--- src/rtl/pr_read_arbiter.sv ---
// pr_read_arbiter: round-robin AXI AR arbiter for the V/E fetchers with per-requester credits and RID-based R routing
module pr_read_arbiter #(
  parameter int ADDR_W = 64,
  parameter int DATA_W = 512,
  parameter int ID_W = 16,
  parameter int MAX_OUT = 8,
  parameter int CNT_W = $clog2(MAX_OUT + 1)
) (
  input  logic              clk,
  input  logic              rst,
  input  logic              v_req_valid,
  output logic              v_req_ready,
  input  logic [ADDR_W-1:0] v_req_addr,
  input  logic [7:0]        v_req_len,
  input  logic              e_req_valid,
  output logic              e_req_ready,
  input  logic [ADDR_W-1:0] e_req_addr,
  input  logic [7:0]        e_req_len,
  output logic              v_rsp_valid,
  input  logic              v_rsp_ready,
  output logic [DATA_W-1:0] v_rsp_data,
  output logic              v_rsp_last,
  output logic              e_rsp_valid,
  input  logic              e_rsp_ready,
  output logic [DATA_W-1:0] e_rsp_data,
  output logic              e_rsp_last,
  output logic [ID_W-1:0]   arid_m,
  output logic [ADDR_W-1:0] araddr_m,
  output logic [7:0]        arlen_m,
  output logic [2:0]        arsize_m,
  output logic              arvalid_m,
  input  logic              arready_m,
  input  logic [ID_W-1:0]   rid_m,
  input  logic [DATA_W-1:0] rdata_m,
  input  logic [1:0]        rresp_m,
  input  logic              rlast_m,
  input  logic              rvalid_m,
  output logic              rready_m,
  output logic [CNT_W-1:0]  v_outstanding,
  output logic [CNT_W-1:0]  e_outstanding,
  output logic              resp_err,
  output logic              bad_id
);
  typedef enum logic {IDLE, ISSUE} state_t;
  state_t state, state_nx;
  logic last_grant;
  logic v_elig, e_elig, grant_e, v_acc, e_acc, v_sel, e_sel, r_hs, v_dec, e_dec;
  function automatic logic [CNT_W-1:0] upd(input logic [CNT_W-1:0] c, input logic inc, input logic dec);
    return (inc && !dec) ? c + CNT_W'(1) : (dec && !inc && c != '0) ? c - CNT_W'(1) : c;
  endfunction
  assign v_elig = v_req_valid && v_outstanding < CNT_W'(MAX_OUT);
  assign e_elig = e_req_valid && e_outstanding < CNT_W'(MAX_OUT);
  assign grant_e = e_elig && (!v_elig || !last_grant);
  assign v_req_ready = state == IDLE && v_elig && !grant_e;
  assign e_req_ready = state == IDLE && grant_e;
  assign v_acc = v_req_valid && v_req_ready;
  assign e_acc = e_req_valid && e_req_ready;
  assign arvalid_m = state == ISSUE;
  assign arsize_m = 3'b110;
  assign v_sel = rid_m == ID_W'(0);
  assign e_sel = rid_m == ID_W'(1);
  assign v_rsp_valid = rvalid_m && v_sel;
  assign e_rsp_valid = rvalid_m && e_sel;
  assign v_rsp_data = rdata_m;
  assign e_rsp_data = rdata_m;
  assign v_rsp_last = rlast_m;
  assign e_rsp_last = rlast_m;
  // Unknown IDs are drained so a stray beat never stalls the R channel
  assign rready_m = v_sel ? v_rsp_ready : e_sel ? e_rsp_ready : 1'b1;
  assign r_hs = rvalid_m && rready_m;
  assign v_dec = r_hs && rlast_m && v_sel;
  assign e_dec = r_hs && rlast_m && e_sel;
  always_comb begin
    state_nx = state;
    if (state == IDLE) state_nx = (v_acc || e_acc) ? ISSUE : IDLE;
    else state_nx = arready_m ? IDLE : ISSUE;
  end
  always_ff @(posedge clk) begin
    if (rst) begin
      state <= IDLE;
      last_grant <= 1'b1;
      arid_m <= '0;
      araddr_m <= '0;
      arlen_m <= '0;
      v_outstanding <= '0;
      e_outstanding <= '0;
      resp_err <= 1'b0;
      bad_id <= 1'b0;
    end else begin
      state <= state_nx;
      if (v_acc || e_acc) begin
        last_grant <= e_acc;
        arid_m <= ID_W'(e_acc);
        araddr_m <= {(e_acc ? e_req_addr[ADDR_W-1:6] : v_req_addr[ADDR_W-1:6]), 6'b0};
        arlen_m <= e_acc ? e_req_len : v_req_len;
      end
      v_outstanding <= upd(v_outstanding, v_acc, v_dec);
      e_outstanding <= upd(e_outstanding, e_acc, e_dec);
      if (r_hs && rresp_m != 2'b00) resp_err <= 1'b1;
      if (rvalid_m && !v_sel && !e_sel) bad_id <= 1'b1;
    end
  end
endmodule

--- config.mk ---
export PLATFORM = asap7
export DESIGN_NAME = pr_read_arbiter
export DESIGN_NICKNAME = d
export VERILOG_FILES = /design/src/rtl/pr_read_arbiter.sv
export SDC_FILE = /design/constraint.sdc
export NUM_CORES = 1
export LEC_CHECK = 0
export ABC_CLOCK_PERIOD_IN_PS = 210
export BUFFER_PORTS_ARGS = -buffer_cell BUFx2_ASAP7_75t_R
export CELL_PAD_IN_SITES_DETAIL_PLACEMENT = 0
export CELL_PAD_IN_SITES_GLOBAL_PLACEMENT = 1
export CORE_AREA = 2 2 59.6 59.8
export CORNER = BC
export DETAILED_ROUTE_END_ITERATION = 8
export DIE_AREA = 0 0 61.6 61.8
export GPL_TIMING_DRIVEN = 1
export HOLD_SLACK_MARGIN = 2.0
export MAX_ROUTING_LAYER = M5
export PLACE_DENSITY = 0.33
export SYNTH_ARGS = -nofsm -noshare
export SYNTH_HDL_FRONTEND = slang
export SYNTH_SLANG_ARGS = --single-unit
--- constraint.sdc ---
# times in ps, capacitances in fF
create_clock -name clk -period 210 [get_ports clk]
set_clock_uncertainty 10 [all_clocks]
set_input_delay 0 -clock clk [delete_from_list [all_inputs] [get_ports clk]]
set_output_delay 0 -clock clk [all_outputs]
set_load 2 [all_outputs]
==> out/metrics.yaml, run 1 <==
nNetsFinal: 2105
drtPass1Iterations: 5
rows: 213
cts_tree: "done"
grt.overflow.total: 0
relSlewSlack_pct: 71.5
wl_per_cell_um: 11.8
status: "finished, violations left"
dp_hpwl_um: 21400
synth.avg_cell_area_um2: 0.0879
ios: 1816
yosysSeqAreaShare_pct: 17.0
vias_per_cell: 6.32
crit_path_end_kind: "register"
maxCapViolCount: 0
rsz0062_at_grt: "true"
worstHoldPathCells: 3
layout-drive-gt1-share_pct: 78.3
fmax_mhz: 4590
worst_slew_pin_slew_ps: 91.1
clock_latency_ps: 53
grt_max_degree: 30
area_growth_pct: 13.7
die_area_um2: 3810
wl_m2_um: 4270
htree_levels: 3
final_common_cell: "BUFx2"
cp-start-kind: "register"
die_w_um: 61.6
syn_inst: 1542
crit_type: "reg -> reg"
hold_viol_final: 442
portBuffers: 243
antenna_left: 0
finalMaxSlewViolations: 0
wl_m4_um: 7850
violations: "negative hold slack, negative setup slack"
synth_area_um2: 136
grt_pass1_vias: 9737
dp_slack_ps: -5.33
finalSetupViolCount: 45
grt_usage_pct: 9.12
synthDistinctLibCells: 29
vias: 13078
floorplan.die.height_um: 61.8
drc: 0
synth-seq-cells: 79
finalWorstSetupSlack_ps: -7.96
routed-wl-m3_um: 7160
arrival_ps: 253
cts.reportedPaths.clkPinSlew_ps: 20
yosysWarnings: 1
fin_util_pct: 4.66
cts_buffers: 9
clock_sinks: 79
fin_crit_ps: 218
hold_path.class: "in -> reg"
cp_max_fo: 3
drt_iter0_drc: 157
core-area_um2: 3310
n_fill_cell: 11652
finalCritPeriodShare_pct: 104
peakVddDrop_v: 0.00641
p_leak_nw: 89.2
grt_pass1_wl_um: 25500
final_cell_mix: "BUFx2, INVx1, DFFHQNx1, OR3x1, OA21x2"
timing.hold.ws_ps: -21.6
clk_path_buf_depth: 2
start_util_pct: 4.10
power_density_nw_per_um2: 19300
wl_um: 24400
clockRootBuffer: "BUFx16f"
antenna_cells: 0
gp_congestion: 0.598
r2r_cells: 9
critPathRequiredTime_ps: 245
[synthesized netlist by cell type]
library cell / count / area share (%)
OA211x2: 70 / 6.0
OR5x1: 4 / 0.34
TIEHIx1: 1 / 0.032
NAND2x1: 3 / 0.19
DFFHQNx1: 79 / 17
OAI21x1: 3 / 0.26
OA21x2: 73 / 5.5
AND3x1: 9 / 0.58
NOR3x1: 1 / 0.12
OR2x2: 2 / 0.13
NAND3x1: 1 / 0.12
TIELOx1: 1 / 0.032
INVx2: 1 / 0.043
INVx1: 86 / 2.8
OR4x1: 8 / 0.60
AO21x1: 4 / 0.26
AOI221x1: 1 / 0.15
XNOR2x2: 2 / 0.24
NAND2x2: 1 / 0.11
BUFx2: 1088 / 58
OR3x1: 73 / 4.7
AND2x2: 9 / 0.58
BUFx3: 3 / 0.19
AOI21x1: 2 / 0.17
AO221x1: 1 / 0.11
AND4x1: 5 / 0.38
AOI211x1: 2 / 0.26
AND5x1: 2 / 0.17
NOR2x1: 7 / 0.45
[layout make-up]
cell class              instances  area (um2)  share of cell area, %
repair buffers                938        72.8                   47.2
inverters                      87        3.88                   2.51
clock buffers                  10        4.26                   2.76
flip-flops and latches         79        23.1                   14.9
multi-input cells             283        29.4                   19.0
well taps                     641        18.7                   12.1
tie cells                      24        1.05                  0.681
clock inverters                 6        1.11                  0.718
[worst paths after layout]
kind                           end             start  slack [ps]
setup / recovery  e_outstanding[2]  v_outstanding[3]          -8
hold / removal          arlen_m[7]      v_req_len[7]         -22
setup reg to reg  e_outstanding[2]  v_outstanding[3]          -8
hold reg to reg   e_outstanding[1]  e_outstanding[1]          44
[critical path, cell delays in order (launching register included)]
cell and delay [ps]:
DFFHQNx2 47, NAND2x1 10, OAI21x1 14, INVx2 9
BUFx6f 15, BUFx12f 13, OR5x1 35, OR4x1 31
NAND2x1 11, AO21x1 13
[registers in the layout (all words and copies together), names as in the netlist]
name	flops
resp_err	1
arlen_m	8
araddr_m	58
arid_m	1
arvalid_m	1
bad_id	1
e_outstanding	4
last_grant	1
v_outstanding	4
[what timing repair did]
| item | in CTS | in global routing |
|---|---|---|
| pin swaps | 13 | 24 |
| endpoints found under the setup margin | 30 | 65 |
| endpoints found under the hold margin | 1097 | 830 |
| gates resized for setup | 26 | 31 |
| hold buffers | 285 | 345 |
| cloned | 1 | 6 |
| setup buffers | 11 | 9 |
[cell families after synthesis]
| family | Yosys count | synth area share (%) |
|---|---|---|
| and+or+nand+nor | 125 | 8.48 |
| AOI/OAI and AO/OA | 156 | 12.7 |
| other | 2 | 0.0645 |
| buffers and inverters | 1178 | 61.5 |
| DFF | 79 | 17.0 |
| xor gates and xnor gates | 2 | 0.237 |
[layer usage]
metal / GRT usage [%] / share of wire (%)
M2: 4.73 / 17
M3: 6.21 / 29
M4: 14.6 / 32
M5: 12.3 / 21
M6: - / 0
M7: - / 0
[power by group]
part           internal [W]  switching [W]  leakage, nW  total (W)
Combinational      0.000565       0.000716         71.5    0.00128
Clock              0.000641       0.000383         5.00    0.00102
Sequential         0.000654      0.0000224         12.7   0.000676
[stage by stage]
stage	area, um2	instances	power, W	setup TNS, ps	hold slack, ps
final	154	2068	0.00298	-123	-21.6
after global routing	154	2068	0.00315	-798	-25.6
after CTS	126	1708	0.00266	-488	-40.8
after detailed placement	97.7	1395	0.00131	-112	-9.93
after global placement	97.7	1395	0.00131	-187	-9.93
after floorplan	137	1564	0.00168	0	-0.906
Note: power is estimated with default switching activity, not from simulation.
==> inputs of run 2 (changes only) <==
==> config.mk (replaced) <==
export PLATFORM = asap7
export DESIGN_NAME = pr_read_arbiter
export DESIGN_NICKNAME = d
export VERILOG_FILES = /design/src/rtl/pr_read_arbiter.sv
export SDC_FILE = /design/constraint.sdc
export NUM_CORES = 1
export LEC_CHECK = 0
export ABC_CLOCK_PERIOD_IN_PS = 210
export BUFFER_PORTS_ARGS = -buffer_cell BUFx2_ASAP7_75t_R
export CELL_PAD_IN_SITES_DETAIL_PLACEMENT = 2
export CELL_PAD_IN_SITES_GLOBAL_PLACEMENT = 2
export CORE_AREA = 2 2 60.2 60.4
export CORNER = BC
export DETAILED_ROUTE_END_ITERATION = 8
export DIE_AREA = 0 0 62.2 62.4
export GPL_TIMING_DRIVEN = 1
export HOLD_SLACK_MARGIN = 2.0
export MAX_ROUTING_LAYER = M5
export PLACE_DENSITY_LB_ADDON = 0.05
export SYNTH_ARGS = -nofsm -noshare
export SYNTH_HDL_FRONTEND = slang
export SYNTH_SLANG_ARGS = --single-unit
==> out/metrics.yaml, run 2 (synthesis gave the netlist of run 1 again) <==
finalWorstSetupSlack_ps: 1.62  # was -7.96 ps
finalSetupViolCount: 0  # was 45
max_flop_register: "araddr_m"  # unchanged
clk_path_buf_depth: 3  # was 2
rows: 215  # was 213
ios: 1816  # unchanged
htree_levels: 3  # unchanged
power_w: 0.00291  # was 0.00298 W
die_area_um2: 3880  # was 3810 um2
hp-start: "e_req_addr[37]"  # was v_req_len[7]
drtPass1Iterations: 5  # unchanged
wl_m4_um: 3450  # was 7850 um
p_leak_nw: 90.5  # was 89.2 nW
layout-drive-gt1-share_pct: 78.7  # was 78.3%
wl_m2_um: 3620  # was 4270 um
status: "finished, violations left"  # unchanged
critical_path.endpoint: "arlen_m[6]"  # was e_outstanding[2]
portBuffers: 243  # unchanged
largest_register_ff_count: 58  # unchanged
timing.hold.ws_ps: -27.3  # was -21.6 ps
fin_setup_tns_ps: 0  # was -123 ps
area_growth_pct: 14.8  # was 13.7%
r2r_setup_slack_ps: 2  # was -8 ps
reg_top3: "araddr_m: 58 flops, arlen_m: 8 flops"  # unchanged
drc: 0  # unchanged
critPathRequiredTime_ps: 256  # was 245 ps
grt_pass1_vias: 10169  # was 9,737
routed-wl-m3_um: 3980  # was 7160 um
p_sw_w: 0.000999  # was 0.00112 W
crit_path_end_kind: "register"  # unchanged
cp_max_fo: 7  # was 3
r2r_cells: 9  # unchanged
start_util_pct: 4.02  # was 4.10%
grt_pass1_wl_um: 14300  # was 25,500 um
grt_usage_pct: 4.70  # was 9.12%
cts_tree: "done"  # unchanged
floorplan.die.height_um: 62.4  # was 61.8 um
final_common_cell: "BUFx2"  # unchanged
wl_um: 13300  # was 24,400 um
drt_iter0_drc: 146  # was 157
power_density_nw_per_um2: 18700  # was 19,300 nW/um2
cts.reportedPaths.clkPinSlew_ps: 17  # was 20 ps
gp_congestion: 0.527  # was 0.598
wl_per_cell_um: 6.32  # was 11.8 um
power_frac_seq_pct: 23.4  # was 22.7%
clockRootBuffer: "BUFx16f"  # unchanged
postPlaceCellArea_um2: 99.6  # was 97.7 um2
vias: 11845  # was 13,078
combPwrFrac_pct: 41.1  # was 43.0%
vias_per_cell: 5.65  # was 6.32
die_w_um: 62.2  # was 61.6 um
final_cell_mix: "BUFx2, INVx1, DFFHQNx1, OR3x1, OA21x2"  # unchanged
fmax_mhz: 4800  # was 4590 MHz
swShare_pct: 34.3  # was 37.6%
cp-start-kind: "register"  # unchanged
fin_crit_ps: 208  # was 218 ps
grt.overflow.total: 0  # unchanged
critPathLaunch: "v_outstanding[3]"  # unchanged
r2r-end: "arlen_m[6]"  # was e_outstanding[2]
peakVddDrop_v: 0.00501  # was 0.00641 V
antenna_left: 0  # unchanged
n_fill_cell: 12497  # was 11,652
relSlewSlack_pct: 75.7  # was 71.5%
crit_type: "reg -> reg"  # unchanged
grt_max_degree: 19  # was 30
worstHoldPathCells: 4  # was 3
arrival_ps: 254  # was 253 ps
violations: "negative hold slack"  # was negative hold slack, negative setup slack
finalMaxSlewViolations: 0  # unchanged
hold_viol_final: 395  # was 442
clock_latency_ps: 57  # was 53 ps
finalCritPeriodShare_pct: 99.2  # was 104%
rsz0062_at_grt: "true"  # unchanged
nNetsFinal: 2131  # was 2,105
dp_hpwl_um: 10100  # was 21,400 um
antenna_cells: 0  # unchanged
dp_slack_ps: -20.4  # was -5.33 ps
core-area_um2: 3370  # was 3310 um2
cts_buffers: 13  # was 9
design_area_um2: 156  # was 154 um2
intPower_w: 0.00191  # was 0.00186 W
maxCapViolCount: 0  # unchanged
clockPowerShare_pct: 35.5  # was 34.4%
r2r-start: "v_outstanding[3]"  # unchanged
worst_slew_pin_slew_ps: 77.9  # was 91.1 ps
hold_path.class: "in -> reg"  # unchanged
clock_sinks: 79  # unchanged
run 2: cell count changes in the layout (fill, tap and decap cells not counted), moves of 5 or more:
cell,previous run,this run
BUFx2,871,883
BUFx4f,3,8
BUFx6f,28,22
BUFx24,9,4
BUFx3,26,41
BUFx16f,1,9
run 2: area by class of cell:
| class | count | area [um2] | area share [%] |
|---|---|---|---|
| Clock buffer | 17 | 5.06 | 3.25 |
| Inverter | 87 | 3.88 | 2.49 |
| Multi-Input combinational cell | 283 | 29.5 | 19.0 |
| Sequential cell | 79 | 23.1 | 14.8 |
| Tap cell | 647 | 18.9 | 12.1 |
| Tie cell | 24 | 1.05 | 0.674 |
| Timing Repair Buffer | 960 | 74.2 | 47.7 |
run 2: worst max-delay path, cell delays in order (launching register included):
cell      delay (ps)
DFFHQNx2          44
NAND2x1            9
OAI21x1           18
INVx3             13
BUFx3             17
BUFx6f            14
BUFx12f           17
BUFx3             13
OR3x1             18
OA211x2           27
run 2: power by group through the flow:
stage               Sequential [W]  Combinational, W  Clock [W]
floorplan                 0.000693          0.000991          0
global placement          0.000696          0.000672          0
detailed placement        0.000696          0.000666          0
CTS                       0.000680          0.000898    0.00110
global route              0.000681           0.00129    0.00112
finish                    0.000680           0.00120    0.00103
run 2: metal layers:
metal	vias to the layer above	part of all wire, %	track usage (%)
M7	-	0	-
M6	0	0	-
M5	0	17	4.49
M4	1407	26	6.02
M3	1714	30	3.88
M2	5131	27	4.67
M1	3593	-	-
run 2: worst min path at each step:
stage | to | slack (ps)
finish | araddr_m[37] | -27
global route | araddr_m[37] | -36
CTS | araddr_m[8] | -50
detailed placement | e_rsp_data[103] | -10
global placement | e_rsp_data[103] | -10
floorplan | arvalid_m | -0.9
run 2: timing repair:
action,in CTS,in global routing
gates cloned,1,0
hold endpoints to repair,1102,816
setup endpoints to repair,22,58
setup buffers,9,7
hold buffers,291,350
gates resized for setup,25,29
pin swaps,7,11
run 2: stage by stage:
stage          std cells  util (%)
6_report            2097      4.61
5_1_grt             2097      4.61
2_1_floorplan       1564         -
4_1_cts             1740      3.78
3_3_place_gp        1423      2.95
3_5_place_dp        1423      2.95
==> inputs of run 3 (changes only) <==
--- a/config.mk
+++ b/config.mk
@@ -17,6 +17,7 @@
 export HOLD_SLACK_MARGIN = 2.0
 export MAX_ROUTING_LAYER = M5
 export PLACE_DENSITY_LB_ADDON = 0.05
+export REMOVE_ABC_BUFFERS = 1
 export SYNTH_ARGS = -nofsm -noshare
 export SYNTH_HDL_FRONTEND = slang
 export SYNTH_SLANG_ARGS = --single-unit
==> out/metrics.yaml, run 3 (synthesis gave the netlist of run 1 again) <==
rsz0062_at_grt: "true"  # unchanged
path_cells: "BUFx3 -> AND3x4 -> NAND2x2 -> BUFx6f -> BUFx12f -> OA21x2 -> OA211x2"  # was NAND2x1 -> OAI21x1 -> INVx3 -> BUFx3 -> BUFx6f -> BUFx12f -> BUFx3 -> OR3x1 -> OA211x2
wl_um: 66300  # was 13,300 um
n_fill_cell: 12483  # was 12,497
hp-start: "e_req_addr[58]"  # was e_req_addr[37]
hold_end: "araddr_m[58]"  # was araddr_m[37]
worst_slew_pin_slew_ps: 107  # was 77.9 ps
finalSetupViolCount: 7  # was 0
start_util_pct: 4.02  # unchanged
dp_hpwl_um: 57100  # was 10,100 um
timing.hold.ws_ps: -32.2  # was -27.3 ps
max_flop_register: "araddr_m"  # unchanged
p_sw_w: 0.00171  # was 0.000999 W
r2r_cells: 7  # was 9
clockPowerShare_pct: 30.5  # was 35.5%
clock_sinks: 79  # unchanged
cp_max_fo: 19  # was 7
final_cell_mix: "BUFx2, INVx1, DFFHQNx1, OR3x1, OA21x2"  # unchanged
hold_path.class: "in -> reg"  # unchanged
reg_top3: "araddr_m: 58 flops, arlen_m: 8 flops"  # unchanged
clockRootBuffer: "BUFx16f"  # unchanged
finalMaxSlewViolations: 0  # unchanged
grt_pass1_wl_um: 64600  # was 14,300 um
antenna_cells: 0  # unchanged
htree_levels: 3  # unchanged
vias: 17756  # was 11,845
r2r-end: "araddr_m[60]"  # was arlen_m[6]
r2r-start: "arvalid_m"  # was v_outstanding[3]
floorplan.die.height_um: 62.4  # unchanged
cp_slowest_cell: "DFFHQNx1"  # was DFFHQNx2
gp_congestion: 0.759  # was 0.527
drtPass1Iterations: 7  # was 5
fin_crit_ps: 214  # was 208 ps
finalCritPeriodShare_pct: 102  # was 99.2%
area_growth_pct: 13.4  # was 14.8%
finalWorstSetupSlack_ps: -4.15  # was 1.62 ps
drc: 0  # unchanged
cpPeakStageDelay_ps: 41  # was 44 ps
power_w: 0.00362  # was 0.00291 W
cts_tree: "done"  # unchanged
ios: 1816  # unchanged
arrival_ps: 265  # was 254 ps
grt.overflow.total: 0  # unchanged
grt_max_degree: 25  # was 19
crit_buf_inv: 3  # was 5
status: "finished, violations left"  # unchanged
worstHoldPathCells: 4  # unchanged
crit_type: "reg -> reg"  # unchanged
power_density_nw_per_um2: 23500  # was 18,700 nW/um2
grt_usage_pct: 23.9  # was 4.70%
swShare_pct: 47.3  # was 34.3%
crit_family: "compound AO/OA/AOI/OAI gates"  # was buffers and inverters
critPathRequiredTime_ps: 260  # was 256 ps
wl_per_cell_um: 31.8  # was 6.32 um
seqCellArea_um2: 23.0  # was 23.1 um2
violations: "negative hold slack, negative setup slack"  # was negative hold slack
antenna_left: 0  # unchanged
relSlewSlack_pct: 66.6  # was 75.7%
drt_iter0_drc: 406  # was 146
power_frac_seq_pct: 18.8  # was 23.4%
clk_path_buf_depth: 3  # unchanged
cp-start-kind: "register"  # unchanged
grt_pass1_vias: 10145  # was 10,169
rows: 215  # unchanged
final_common_cell: "BUFx2"  # unchanged
cts_buffers: 13  # unchanged
crit_path_end_kind: "register"  # unchanged
peakVddDrop_v: 0.00508  # was 0.00501 V
vias_per_cell: 8.53  # was 5.65
nNetsFinal: 2117  # was 2,131
portBuffers: 243  # unchanged
clock_latency_ps: 61  # was 57 ps
die_area_um2: 3880  # unchanged
p_leak_nw: 88.5  # was 90.5 nW
layout-drive-gt1-share_pct: 78.3  # was 78.7%
combPwrFrac_pct: 50.8  # was 41.1%
multi_input_area_um2: 29.4  # was 29.5 um2
die_w_um: 62.2  # unchanged
cts.reportedPaths.clkPinSlew_ps: 19  # was 17 ps
r2r_setup_slack_ps: -4  # was 2 ps
maxCapViolCount: 0  # unchanged
fmax_mhz: 4670  # was 4800 MHz
hold_viol_final: 406  # was 395
core-area_um2: 3370  # unchanged
fin_setup_tns_ps: -16.1  # was 0 ps
intPower_w: 0.00191  # about the same
largest_register_ff_count: 58  # unchanged
-- run 3: changes by cell type in the layout (fill, tap and decap cells not counted), sizes merged --
cell,delta
BUF,-15
-- run 3: routing by layer --
metal | GRT usage [%] | routed length, um | up-vias
M6 | - | 0 | 0
M1 | - | - | 3565
M7 | - | 0 | -
M3 | 15.9 | 20300 | 3602
M4 | 33.9 | 18200 | 2240
M5 | 41.8 | 19400 | 0
M2 | 8.58 | 8350 | 8349
-- run 3: worst max path at each step --
stage | cells past startpoint | start | slack, ps | end
3_5_place_dp | 6 | v_outstanding[3] | -6 | araddr_m[12]
2_1_floorplan | 7 | v_outstanding[3] | -291 | e_outstanding[2]
5_1_grt | 7 | arvalid_m | -16 | araddr_m[54]
3_3_place_gp | 8 | e_outstanding[3] | -10 | e_outstanding[2]
6_report | 7 | arvalid_m | -4 | araddr_m[60]
4_1_cts | 9 | v_outstanding[3] | -8 | e_outstanding[2]
-- run 3: worst min-delay path, delay by kind of cell --
kind | cells | cell delay, ps
AO/OA/AOI/OAI | 1 | 21
buffers and inverters | 3 | 35
-- run 3: area by class of cell --
cell class | instances | share of cell area (%)
Timing Repair Buffer | 946 | 47.1
Multi-Input combinational cell | 283 | 19.1
Sequential cell | 79 | 15.0
Tap cell | 647 | 12.3
Clock buffer | 16 | 3.32
Inverter | 87 | 2.50
Tie cell | 24 | 0.683
-- run 3: stage by stage --
| step | utilization, % | instance area [um2] | instances | hold slack (ps) | setup slack [ps] |
|---|---|---|---|---|---|
| 6_report | 4.56 | 154 | 2082 | -32.2 | -4.15 |
| 5_1_grt | 4.56 | 154 | 2082 | -36.9 | -15.9 |
| 4_1_cts | 3.77 | 127 | 1730 | -50.2 | -7.82 |
| 3_5_place_dp | 2.95 | 99.6 | 1416 | -5.47 | -5.75 |
| 3_3_place_gp | 2.95 | 99.6 | 1416 | -5.47 | -9.92 |
| 2_1_floorplan | - | 57.0 | 473 | -15.3 | -291 |
-- run 3: what timing repair did --
| action | 4_1_cts | 5_1_grt |
|---|---|---|
| hold buffers | 289 | 348 |
| gates cloned | 0 | 2 |
| setup endpoints to repair | 3 | 62 |
| resized for setup | 10 | 22 |
| endpoints found under the hold margin | 867 | 836 |
| setup buffers | 10 | 6 |
| pin swaps | 5 | 30 |
-- run 3: power by group through the flow --
stage	sequential [W]	clock, W	combinational (W)
6_report	0.000679	0.00110	0.00184
5_1_grt	0.000681	0.00114	0.00191
4_1_cts	0.000680	0.00112	0.00120
3_5_place_dp	0.000697	0	0.000677
3_3_place_gp	0.000697	0	0.000681
2_1_floorplan	0.000695	0	0.000362
